### config.mk
export PLATFORM = asap7
export DESIGN_NAME = tt_mux_sel_driver
export DESIGN_NICKNAME = d
export VERILOG_FILES = /design/src/rtl/tt_sel_pkg.sv /design/src/rtl/tt_sel_timer.sv /design/src/rtl/tt_mux_sel_driver.sv
export SDC_FILE = /design/constraint.sdc
export NUM_CORES = 1
export LEC_CHECK = 0
export BUFFER_PORTS_ARGS = -buffer_cell BUFx4_ASAP7_75t_R
export CAP_MARGIN = 25
export CORE_UTILIZATION = 45
export CORNER = BC
export CTS_CLUSTER_SIZE = 40
export DETAILED_ROUTE_END_ITERATION = 8
export PLACE_DENSITY = 0.66
export SKIP_LAST_GASP = 1
export SYNTH_ARGS = -nofsm -noshare
export SYNTH_HDL_FRONTEND = slang
export SYNTH_SLANG_ARGS = --single-unit
### constraint.sdc
# times in ps, capacitances in fF
create_clock -name clk -period 370 [get_ports clk]
set_input_delay 0 -clock clk [delete_from_list [all_inputs] [get_ports clk]]
set_output_delay 0 -clock clk [all_outputs]
set_load 0.5 [all_outputs]
### src/rtl/tt_sel_pkg.sv
// -----------------------------------------------------------------------------
// tt_sel_pkg
// Shared types and defaults for the Tiny Tapeout project-selection driver.
//   sel_state_t : sequencer FSM states
//   *_DEF       : default values for ADDR_W, RST_CYC and PULSE_CYC
//   tmr_w()     : width needed by the phase timer to hold the longest phase
// -----------------------------------------------------------------------------
package tt_sel_pkg;

   localparam int ADDR_W_DEF    = 10;
   localparam int RST_CYC_DEF   = 4;
   localparam int PULSE_CYC_DEF = 2;

   typedef enum logic [2:0] {
      IDLE   = 3'd0,
      RST    = 3'd1,
      GAP    = 3'd2,
      INC_HI = 3'd3,
      INC_LO = 3'd4,
      ENA    = 3'd5
   } sel_state_t;

   // Enough bits to load the longer of the two phase lengths.
   function automatic int tmr_w(input int a, input int b);
      int m;
      m = (a > b) ? a : b;
      return (m < 2) ? 1 : $clog2(m + 1);
   endfunction

endpackage

### src/rtl/tt_sel_timer.sv
// -----------------------------------------------------------------------------
// tt_sel_timer
// Loadable down-counter used to time every phase of the selection sequence.
// Loading N makes expire rise N-1 cycles later, so a phase entered on the
// loading edge lasts exactly N cycles when the FSM leaves on expire.
// Ports:
//   clk, rst  : clock, asynchronous active-high reset
//   load      : load load_val (has priority over counting)
//   load_val  : phase length in cycles (>= 1)
//   expire    : counter has reached zero (current phase ends this cycle)
// -----------------------------------------------------------------------------
module tt_sel_timer #(
   parameter int W = 3
) (
   input  logic         clk,
   input  logic         rst,
   input  logic         load,
   input  logic [W-1:0] load_val,
   output logic         expire
);

   logic [W-1:0] cnt;

   always_ff @(posedge clk or posedge rst) begin
      if (rst)              cnt <= '0;
      else if (load)        cnt <= load_val - W'(1);
      else if (cnt != '0)   cnt <= cnt - W'(1);
   end

   assign expire = (cnt == '0);

endmodule

### src/rtl/tt_mux_sel_driver.sv
// -----------------------------------------------------------------------------
// tt_mux_sel_driver
// Drives the Tiny Tapeout mux selection interface from one address request:
// reset the mux address counter, pulse ctrl_sel_inc req_addr times, then
// raise ctrl_ena and pulse done.
// Ports:
//   clk, rst        : clock, asynchronous active-high reset
//   req_valid/ready : request handshake (ready only while idle)
//   req_addr        : project address, sampled on handshake
//   busy            : sequence in progress
//   done            : one-cycle pulse when ctrl_ena rises
//   cur_addr/valid  : last successfully selected address
//   ctrl_sel_rst_n  : mux address counter reset (active low)
//   ctrl_sel_inc    : mux address counter increment strobe
//   ctrl_ena        : selected project enable
// Build option: define TT_SEL_SKIP_EN to skip re-selecting the address that
// is already enabled (done pulses right after the handshake, no sel traffic).
// -----------------------------------------------------------------------------
module tt_mux_sel_driver
   import tt_sel_pkg::*;
#(
   parameter int ADDR_W    = ADDR_W_DEF,
   parameter int RST_CYC   = RST_CYC_DEF,
   parameter int PULSE_CYC = PULSE_CYC_DEF
) (
   input  logic              clk,
   input  logic              rst,
   input  logic              req_valid,
   output logic              req_ready,
   input  logic [ADDR_W-1:0] req_addr,
   output logic              busy,
   output logic              done,
   output logic [ADDR_W-1:0] cur_addr,
   output logic              cur_valid,
   output logic              ctrl_sel_rst_n,
   output logic              ctrl_sel_inc,
   output logic              ctrl_ena
);

   localparam int TW = tmr_w(RST_CYC, PULSE_CYC);

   sel_state_t        state;
   logic [ADDR_W-1:0] cnt;       // remaining inc pulses
   logic [ADDR_W-1:0] addr_q;    // address being selected
   logic              hs;
   logic              skip_hit;
   logic              tmr_load;
   logic [TW-1:0]     tmr_val;
   logic              tmr_exp;

   assign req_ready = (state == IDLE);
   assign busy      = (state != IDLE);
   assign hs        = req_valid && req_ready;

`ifdef TT_SEL_SKIP_EN
   assign skip_hit = (req_addr == cur_addr) && cur_valid && ctrl_ena;
`else
   assign skip_hit = 1'b0;
`endif

   // Timer is reloaded on every edge that enters a timed phase.
   always_comb begin
      tmr_load = 1'b0;
      tmr_val  = TW'(PULSE_CYC);
      case (state)
         IDLE: begin
            tmr_load = hs && !skip_hit;
            tmr_val  = TW'(RST_CYC);
         end
         RST, INC_HI:  tmr_load = tmr_exp;
         GAP, INC_LO:  tmr_load = tmr_exp && (cnt != '0);
         default:      tmr_load = 1'b0;
      endcase
   end

   tt_sel_timer #(.W(TW)) u_tmr (
      .clk      (clk),
      .rst      (rst),
      .load     (tmr_load),
      .load_val (tmr_val),
      .expire   (tmr_exp)
   );

   // ENA has no dwell time: its actions are registered on the edge that
   // leaves GAP/INC_LO, and the FSM lands straight back in IDLE, so done
   // coincides with the first cycle a new request can be accepted.
   always_ff @(posedge clk or posedge rst) begin
      if (rst) begin
         state          <= IDLE;
         cnt            <= '0;
         addr_q         <= '0;
         done           <= 1'b0;
         cur_addr       <= '0;
         cur_valid      <= 1'b0;
         ctrl_sel_rst_n <= 1'b0;
         ctrl_sel_inc   <= 1'b0;
         ctrl_ena       <= 1'b0;
      end else begin
         done <= 1'b0;
         case (state)
            IDLE: begin
               if (hs) begin
                  if (skip_hit) begin
                     done <= 1'b1;          // already enabled: report only
                  end else begin
                     addr_q         <= req_addr;
                     cnt            <= req_addr;
                     cur_valid      <= 1'b0;
                     ctrl_ena       <= 1'b0;
                     ctrl_sel_rst_n <= 1'b0;
                     ctrl_sel_inc   <= 1'b0;
                     state          <= RST;
                  end
               end
            end
            RST: begin
               if (tmr_exp) begin
                  ctrl_sel_rst_n <= 1'b1;
                  state          <= GAP;
               end
            end
            GAP, INC_LO: begin
               if (tmr_exp) begin
                  if (cnt != '0) begin
                     ctrl_sel_inc <= 1'b1;
                     state        <= INC_HI;
                  end else begin
                     ctrl_ena  <= 1'b1;
                     done      <= 1'b1;
                     cur_addr  <= addr_q;
                     cur_valid <= 1'b1;
                     state     <= IDLE;
                  end
               end
            end
            INC_HI: begin
               if (tmr_exp) begin
                  ctrl_sel_inc <= 1'b0;
                  cnt          <= cnt - ADDR_W'(1);
                  state        <= INC_LO;
               end
            end
            default: state <= IDLE;
         endcase
      end
   end

endmodule

==> reports/metrics.cfg, run 1 <==
[status]
outcome=finished clean

[final_layout]
final_area_um2=38.62
drive_gt1_frac=0.3185
n_fill_cell=366
syn2layout_area_growth_pct=24.19
insertedDiodeCount=0
layout_common_cells=DFFASRHQNx1 (40), TIEHIx1 (40), INVx1 (32)
fin_nets=305

[worst_setup_path]
arrival_ps=274
critPathRequiredTime_ps=396
worst_setup_path_end_kind=register
critPathMaxFanout=26
startpoint_type=register
crit_path_start=state[2]
r2r-start=state[2]
criticalPathCategory=reg -> reg

[sta]
rsz0062_at_grt=no
fmax_mhz=4027
final_max_slew_viol_count=0
skew_ps=4.179
finalHoldViolations=0
min_period_ps=248.3
setup_violations=0
fin_tns_setup_ps=0
maxSlewHeadroom=0.6670
period_share=0.6712
max_slew.worst_pin.slew_ps=106.6
fin_hold_ws_ps=2.027

[clock_network]
cts_tree=built
clock_latency_ps=39
ctsResizeCount=0
post-cts-setup-buffers=0
cts_max_path_buffers=2
numCtsBuffers=5
h-tree-depth=2
clk_pin_slew_ps=27
cts.sinks=40
cts_hold_buf=22
cts_root_buffer=BUFx2

[power]
leakagePower_uw=0.01819
total_power_uw=672.5
ir_worst_vdd_mv=3.349
power.density_nw_per_um2=17410

[die]
die_h_um=10.31
rows=30
fp.dieW_um=10.31
core_um2=66.92
dieArea_um2=106.4
ios=30
start_util=0.4647

[synth]
synth-compound-area-share=0.2039
synth_area_um2=31.10
synth_comb_area_leader=compound AO/OA/AOI/OAI gates
yosys_warnings=1
synthCells=208
synth.area.top_cells=DFFASRHQNx1 (49%), AND3x1 (5.9%), OA21x2 (4.6%)
synth_top_area_frac=0.4876
avgSynthCellArea_um2=0.1495
synthAdderAreaFrac=0
synth_xor_area_frac=0.01031
yosysUniqueCellTypes=35
synth_top_area_cell=DFFASRHQNx1
yosysSeqAreaShare=0.4876
synth-simple-area-share=0.1983
yosys_register_bits=40

[routing]
wl_per_cell_um=1.605
vias_per_cell=6.335
wirelength_um=565
dr.pass1.iters=2
vias=2230
first_iter_violations=89
drc_errors=0
ant_nets=0

[place]
dpl-instance-area_um2=36.35
io_buffers=29
hpwl_um=417
gp_congestion=0.5190

[grt]
grt_max_degree=27
grt_pass1_wl_um=926
overflow=0
grt_pass1_vias=2030
groute.usage.overall=0.06676

[worst_hold_path]
hold_path_class=in -> reg
min_from=req_addr[9]

[flow_run]
drv_cap=0

[critical path: stages, from the launching register on]
cell and delay (ps):
DFFASRHQNx1 77, INVx1 23, OR4x2 63, NAND2x1 38, AO22x1 23
[through the flow]
step | setup WS (ps) | instances | util
finish | 121.7 | 352 | 0.5771
global route | 118.8 | 352 | 0.5771
CTS | 127.5 | 352 | 0.5771
detailed placement | 133.2 | 323 | 0.5431
global placement | 136.4 | 321 | 0.5375
floorplan | 191.3 | 247 | -
[worst paths after layout]
path,end,slack [ps],cells past startpoint
max,cnt[6],122,4
max reg2reg,cnt[6],122,4
min in group asynchronous,u_tmr.cnt[1],4,4
min reg2reg,cur_addr[1],39,1
max in group asynchronous,cnt[9],291,6
min,cnt[9],2,4
[sequential cells by signal (all words and copies together), names as in the netlist]
register / cells
addr_q: 10
cur_addr: 10
ctrl_sel_rst_n: 1
done: 1
u_tmr.cnt: 3
state: 3
ctrl_ena: 1
ctrl_sel_inc: 1
cnt: 10
[synth_stat cells (all sizes together)]
cell	count
DFFASRHQN	40
INV	34
AND3	21
BUF	15
NAND2	14
OA21	14
AOI21	9
AO32	7
AND2	6
AND4	6
AO221	5
AO21	4
NAND3	4
OAI22	4
OR3	4
OR2	3
AND5	2
AO22	2
AOI22	2
OA211	2
OAI21	2
OR4	2
AO222	1
AOI211	1
NOR2	1
TIEHI	1
XNOR2	1
XOR2	1
[metal layers]
metal  global-route usage  up-vias  wire length [µm]
M1                      -      842                 -
M2                 0.1380     1253               206
M3                 0.1427      112               299
M4                0.02171       23                40
M5                0.02142        0                19
M6                      0        0                 0
M7                      0        -                 0
[logic make-up (layout without fill, tap and decap cells)]
group / count (synthesis) / count (layout)
buffers and inverters: 49 / 94
AO/OA/AOI/OAI: 53 / 53
XOR/XNOR: 2 / 2
other: 1 / 40
flip-flops: 40 / 40
AND/OR/NAND/NOR: 63 / 63
[where the power goes]
part	switching (µW)	internal (µW)	total, µW
Combinational	142	158	300
Sequential	65.9	216	282
Clock	49.9	39.9	89.9
[cell type report]
cell class	instances	area, µm²	area share
tie cells	40	1.750	0.04530
repair buffers	53	4.943	0.1280
multi-input cells	118	12.83	0.3322
flip-flops and latches	40	15.16	0.3926
well taps	60	1.750	0.04530
clock buffers	7	0.6707	0.01737
inverters	34	1.516	0.03926
Note: power is estimated with default switching activity, not from simulation.
==> run 2: changes to the inputs <==
- PLACE_DENSITY: 0.66 -> 0.69
- clock period: 370 -> 207 ps (I/O delays scaled with it)
==> run 2 against run 1 <==
The run now ends with hold timing unresolved. Setup slack worse by 120 ps. Critical path depth is 2 higher. Global-route usage is 0.10 points higher. Die area stayed put. Count of clock-buffer cells in the layout stayed put. Combinational power is 120% higher. Sequential cell count stayed put. Critical path type unchanged. Largest power group unchanged.
==> reports/metrics.cfg, run 2 (synthesis results as in run 1) <==
[status]
outcome=complete, but fails checks
violations=hold timing

[final_layout]
layout_common_cells=DFFASRHQNx1 (40), TIEHIx1 (40), INVx1 (32)
insertedDiodeCount=0  ; unchanged
top_regs=addr_q x10, cnt x10, cur_addr x10
fin_nets=324  ; +6.2%
final_cells=372  ; +5.7%
drive_gt1_frac=0.3622  ; +0.04369
syn2layout_area_growth_pct=29.77

[sta]
finalHoldViolations=9  ; +9
setup_violations=0  ; unchanged
rsz0062_at_grt=no
fin_hold_ws_ps=-6.340  ; -8.368 ps
min_period_ps=202.4  ; -45.88 ps
max_slew.worst_pin.slew_ps=110.6  ; +4.073 ps
maxSlewHeadroom=0.6542  ; -0.01273
skew_ps=4.647  ; +0.4671 ps
fmax_mhz=4940  ; +23%
final_max_slew_viol_count=0  ; unchanged
fin_tns_setup_ps=0  ; unchanged
period_share=0.9780  ; +0.3068

[worst_setup_path]
r2r-start=state[1]
path_cells=INVx2 > OR4x2 > BUFx6f > NAND2x1 > OA21x2 > BUFx2
startpoint_type=register
arrival_ps=232  ; -41 ps
slowest_stage=DFFASRHQNx1
criticalPathCategory=reg -> reg
crit_family=flip-flops
critPathMaxFanout=13  ; -50%
ff2ff_setup_slack_ps=5  ; -117 ps
rr_worst_depth=6  ; +2
max_stage_delay_ps=65  ; -12 ps
cp.buffers_inverters=3  ; +2
worstSetupPathDepth=6  ; +2
worst_setup_path_end_kind=register
endpoint=addr_q[2]
crit_path_start=state[1]
critPathRequiredTime_ps=237  ; -159 ps
reg2reg_to=addr_q[2]

[place]
gp_congestion=0.5139  ; -0.98%
hpwl_um=421.1  ; +0.98%
dp.cells=338  ; +4.6%
io_buffers=29  ; unchanged

[power]
ir_worst_vdd_mv=7.072  ; +110%
internal-power_uw=833.1  ; +100%
p_clk_frac=0.155  ; +0.021
leakagePower_uw=0.01990  ; +9.4%
comb_power_share=0.489  ; +0.042
switching_power_uw=494.8  ; +92%
power.density_nw_per_um2=32900  ; +89%
seq_power_share=0.356  ; -0.064
switching_share=0.3726  ; -0.01142

[die]
ios=30  ; unchanged
die_h_um=10.31  ; unchanged
fp.dieW_um=10.31  ; unchanged
dieArea_um2=106.4  ; unchanged
start_util=0.4647  ; unchanged
core_um2=66.92  ; unchanged
rows=30  ; unchanged

[routing]
ant_nets=0  ; unchanged
dr.pass1.iters=4  ; +2
drc_errors=0  ; unchanged
wl_per_cell_um=1.519  ; -5.4%
wirelength_um=565  ; unchanged
first_iter_violations=48  ; -46%
vias=2291  ; +2.7%
vias_per_cell=6.159  ; -2.8%

[worst_hold_path]
hold_path_class=in -> async

[clock_network]
h-tree-depth=2  ; unchanged
numCtsBuffers=5  ; unchanged
cts_max_path_buffers=2  ; unchanged
cts_tree=built
cts.sinks=40  ; unchanged
cts_root_buffer=BUFx2
clk_pin_slew_ps=32  ; +6 ps
clock_latency_ps=41  ; +2 ps

[grt]
groute.usage.overall=0.06778  ; +0.001016
grt_pass1_wl_um=952  ; +2.8%
grt_max_degree=41  ; +52%
overflow=0  ; unchanged
grt_pass1_vias=2048  ; +0.89%

[flow_run]
drv_cap=0  ; unchanged

## run 2: cell count changes in the layout (fill, tap and decap cells not counted)
cell,previous run,this run
BUFx2,28,30
INVx5,0,1
BUFx3,0,17
## run 2: routing by layer
layer | global-route usage | wire, µm | up-vias
M2 | 0.1528 | 211 | 1234
M1 | - | - | 881
M3 | 0.1358 | 283 | 154
M6 | 0 | 0 | 0
M7 | 0 | 0 | -
M4 | 0.02246 | 54 | 22
M5 | 0.01947 | 15 | 0
## run 2: cell type report
cell class                 count  area (µm²)
clock buffer                   7      0.8311
tie                           40       1.750
multi-input combinational    118       12.83
timing repair buffer          72       6.415
tap                           60       1.750
inverter                      34       1.516
sequential                    40       15.16
fill                         356       26.56
clock inverter                 1      0.1021
## run 2: per-stage QoR
stage | hold WS [ps] | total power, µW | setup WS (ps) | instance area (µm²) | util
after floorplan | 2.525 | 1000 | 28.25 | 32.81 | -
after global placement | 22.48 | 1096 | 18.78 | 37.51 | 0.5606
after detailed placement | 22.86 | 1100 | 16.21 | 37.51 | 0.5606
after CTS | 0.5913 | 1319 | 7.053 | 40.12 | 0.5996
after global routing | 0.3696 | 1368 | 0.9236 | 40.36 | 0.6031
final | -6.340 | 1328 | 4.556 | 40.36 | 0.6031
## run 2: timing repair
item	CTS	global route
setup buffers	0	1
endpoints found under the hold margin	60	2
setup endpoints to repair	0	2
gates resized for setup	0	0
hold buffers	23	2
## run 2: tightest hold or removal path, cell delays in order
cell and delay (ps):
BUFx2 10, BUFx4 17, INVx1 5, BUFx3 30
## run 2: power groups by stage
stage	combinational, µW	clock [µW]	sequential [µW]
4_1_cts	639	207	473
2_1_floorplan	529	0	471
3_5_place_dp	620	0	480
3_3_place_gp	615	0	481
6_report	650	205	473
5_1_grt	675	215	479
## run 2: how the worst min path moves through the flow
stage	start	to	slack (ps)
2_1_floorplan	req_addr[8]	cnt[8]	3
5_1_grt	rst	cur_addr[7]	0.4
3_5_place_dp	req_addr[3]	addr_q[3]	23
3_3_place_gp	req_addr[1]	addr_q[1]	22
6_report	rst	cur_addr[7]	-6
4_1_cts	req_addr[6]	cnt[6]	0.6
==> run 3: changes to the inputs <==
--- a/config.mk
+++ b/config.mk
@@ -9,3 +9,3 @@
 export CAP_MARGIN = 25
-export CORE_UTILIZATION = 45
+export CORE_UTILIZATION = 39
 export CORNER = BC
@@ -13,3 +13,3 @@
 export DETAILED_ROUTE_END_ITERATION = 8
-export PLACE_DENSITY = 0.69
+export MAX_ROUTING_LAYER = M5
 export SKIP_LAST_GASP = 1
==> constraint.sdc (replaced) <==
# times in ps, capacitances in fF
create_clock -name clk -period 207 [get_ports clk]
set_input_delay 41.4 -clock clk [delete_from_list [all_inputs] [get_ports clk]]
set_output_delay 41.4 -clock clk [all_outputs]
set_load 0.5 [all_outputs]
==> run 3 against run 2 <==
The flow now finishes without violations. Sequential power down 4%. Core utilization is 9.3 points lower. Total power shrank 0.23%. Non-clock buffer count fell by 22. Final area fell by 3.3%. Clock skew fell by 0.87 ps. Critical path depth is 2 lower. Hold slack better by 23 ps. Sequential cell count did not move. Wire length shrank 0.18%. Count of clock-buffer cells in the layout unchanged. Critical endpoint is now busy. Largest cell class unchanged. Largest power group unchanged.
==> reports/metrics.cfg, run 3 (synthesis results as in run 1) <==
[routing]
wirelength_um=564  ; -0.18%
wl_per_cell_um=1.593  ; +4.9%
ant_nets=0  ; unchanged
dr.pass1.iters=4  ; unchanged
drc_errors=0  ; unchanged
vias=2113  ; -7.8%
first_iter_violations=74  ; +54%
vias_per_cell=5.969  ; -3.1%

[clock_network]
cts_tree=built
numCtsBuffers=5  ; unchanged
cts.sinks=40  ; unchanged
clock_latency_ps=40  ; about the same
cts_root_buffer=BUFx2
clk_pin_slew_ps=31  ; about the same
cts_max_path_buffers=2  ; unchanged
h-tree-depth=2  ; unchanged

[grt]
grt_pass1_wl_um=918  ; -3.6%
overflow=0  ; unchanged
grt_max_degree=41  ; unchanged
grt_pass1_vias=1873  ; -8.5%
groute.usage.overall=0.07661  ; +0.008830

[worst_setup_path]
criticalPathCategory=reg -> out
critPathMaxFanout=4  ; -9
critPathRequiredTime_ps=166  ; -71 ps
max_stage_delay_ps=53  ; -12 ps
crit_family=flip-flops
startpoint_type=register
cp.buffers_inverters=3  ; unchanged
arrival_ps=157  ; -76 ps
worst_setup_path_end_kind=output pin
path_cells=BUFx3 > AND3x1 > INVx1 > BUFx4
slowest_stage=DFFASRHQNx1

[power]
p_clk_frac=0.155  ; about the same
switching_power_uw=491.5  ; -0.66%
total_power_uw=1325  ; -0.23%
ir_worst_vdd_mv=6.421  ; -9.2%
internal-power_uw=833.3  ; about the same
comb_power_share=0.501  ; +0.012
switching_share=0.3710  ; -0.001612
seq_power_share=0.344  ; -0.012
leakagePower_uw=0.01926  ; -3.2%
power.density_nw_per_um2=33940  ; +3.2%

[place]
io_buffers=29  ; unchanged
gp_congestion=0.5168  ; +0.56%
hpwl_um=427.8  ; +1.6%
preCtsSetupSlack_ps=13.09  ; -3.127 ps
dpl-instance-area_um2=37.81  ; +0.78%

[die]
die_h_um=10.93  ; +6.0%
rows=32  ; +6.7%
core_um2=76.52  ; +14%
start_util=0.4064  ; -0.05827
fp.dieW_um=10.93  ; +6.0%
ios=30  ; unchanged
dieArea_um2=119.4  ; +12%

[final_layout]
drive_gt1_frac=0.3172  ; -0.04494
final_area_um2=39.03  ; -3.3%
n_fill_cell=412  ; +16%
syn2layout_area_growth_pct=25.50
insertedDiodeCount=0  ; unchanged
fin_nets=302  ; -6.8%
top_regs=addr_q x10, cnt x10, cur_addr x10
layout_common_cells=DFFASRHQNx1 (40), TIEHIx1 (40), INVx1 (32)

[sta]
fmax_mhz=5046  ; +2.2%
setup_slack_ps=8.828  ; +4.271 ps
max_slew.worst_pin.slew_ps=97.16  ; -13.48 ps
rsz0062_at_grt=no
skew_ps=3.778  ; -0.8683 ps
period_share=0.9574  ; -0.02063
fin_tns_setup_ps=0  ; unchanged
min_period_ps=198.2  ; -4.271 ps
maxSlewHeadroom=0.6964  ; +0.04213
setup_violations=0  ; unchanged
finalHoldViolations=0  ; -9
final_max_slew_viol_count=0  ; unchanged

[flow_run]
drv_cap=0  ; unchanged

[worst_hold_path]
hold_path_class=in -> reg

[status]
outcome=finished clean

[run 3: changes by cell type in the layout (fill, tap and decap cells not counted)]
cell,change
BUFx2,-25
BUFx3,+2
BUFx6f,+1
NAND2x1,-1
NAND2x2,+1
[run 3: repair_timing]
| action | in CTS | in global routing |
|---|---|---|
| gates resized for setup | 0 | 1 |
| hold endpoints to repair | 0 | 0 |
| hold buffers | 0 | 0 |
| setup buffers | 0 | 2 |
| setup endpoints to repair | 0 | 2 |
[run 3: power groups by stage]
stage,Combinational [µW],Clock (µW),Sequential (µW)
6_report,663,206,456
5_1_grt,692,216,462
4_1_cts,642,208,464
3_5_place_dp,641,0,471
3_3_place_gp,642,0,471
2_1_floorplan,529,0,471
[run 3: metal layers]
layer | vias to the layer above | GRT usage | part of all wire | routed length, µm
M1 | 837 | - | - | -
M2 | 1151 | 0.1468 | 0.41 | 234
M3 | 104 | 0.1101 | 0.48 | 273
M4 | 21 | 0.01761 | 0.074 | 42
M5 | 0 | 0.01380 | 0.023 | 13
M6 | 0 | - | 0 | 0
M7 | - | - | 0 | 0
[run 3: path summary, 6_finish.rpt]
check                      slack [ps]         start  cells past startpoint           end
max in group asynchronous         151           rst                      3      ctrl_ena
min in group asynchronous          32           rst                      3  u_tmr.cnt[0]
setup / recovery                    9      state[2]                      4          busy
hold reg to reg                    40   cur_addr[1]                      1   cur_addr[1]
hold / removal                     17   req_addr[1]                      2     addr_q[1]
setup reg to reg                   14  u_tmr.cnt[2]                      4        cnt[1]
[run 3: area by class of cell]
cell class	instances	area [µm²]	share of cell area
Clock inverter	1	0.1021	0.002615
Tie cell	40	1.750	0.04483
Clock buffer	7	0.8311	0.02129
Tap cell	64	1.866	0.04781
Sequential cell	40	15.16	0.3885
Inverter	34	1.516	0.03885
Timing Repair Buffer	50	4.913	0.1259
Multi-Input combinational cell	118	12.89	0.3302
[run 3: per-stage QoR]
stage | std cells | hold WS [ps] | utilization
after global placement | 344 | 39.42 | 0.4941
final | 354 | 16.97 | 0.5101
after global routing | 354 | 14.46 | 0.5101
after floorplan | 247 | 38.08 | -
after detailed placement | 344 | 39.65 | 0.4941
after CTS | 352 | 17.47 | 0.5063
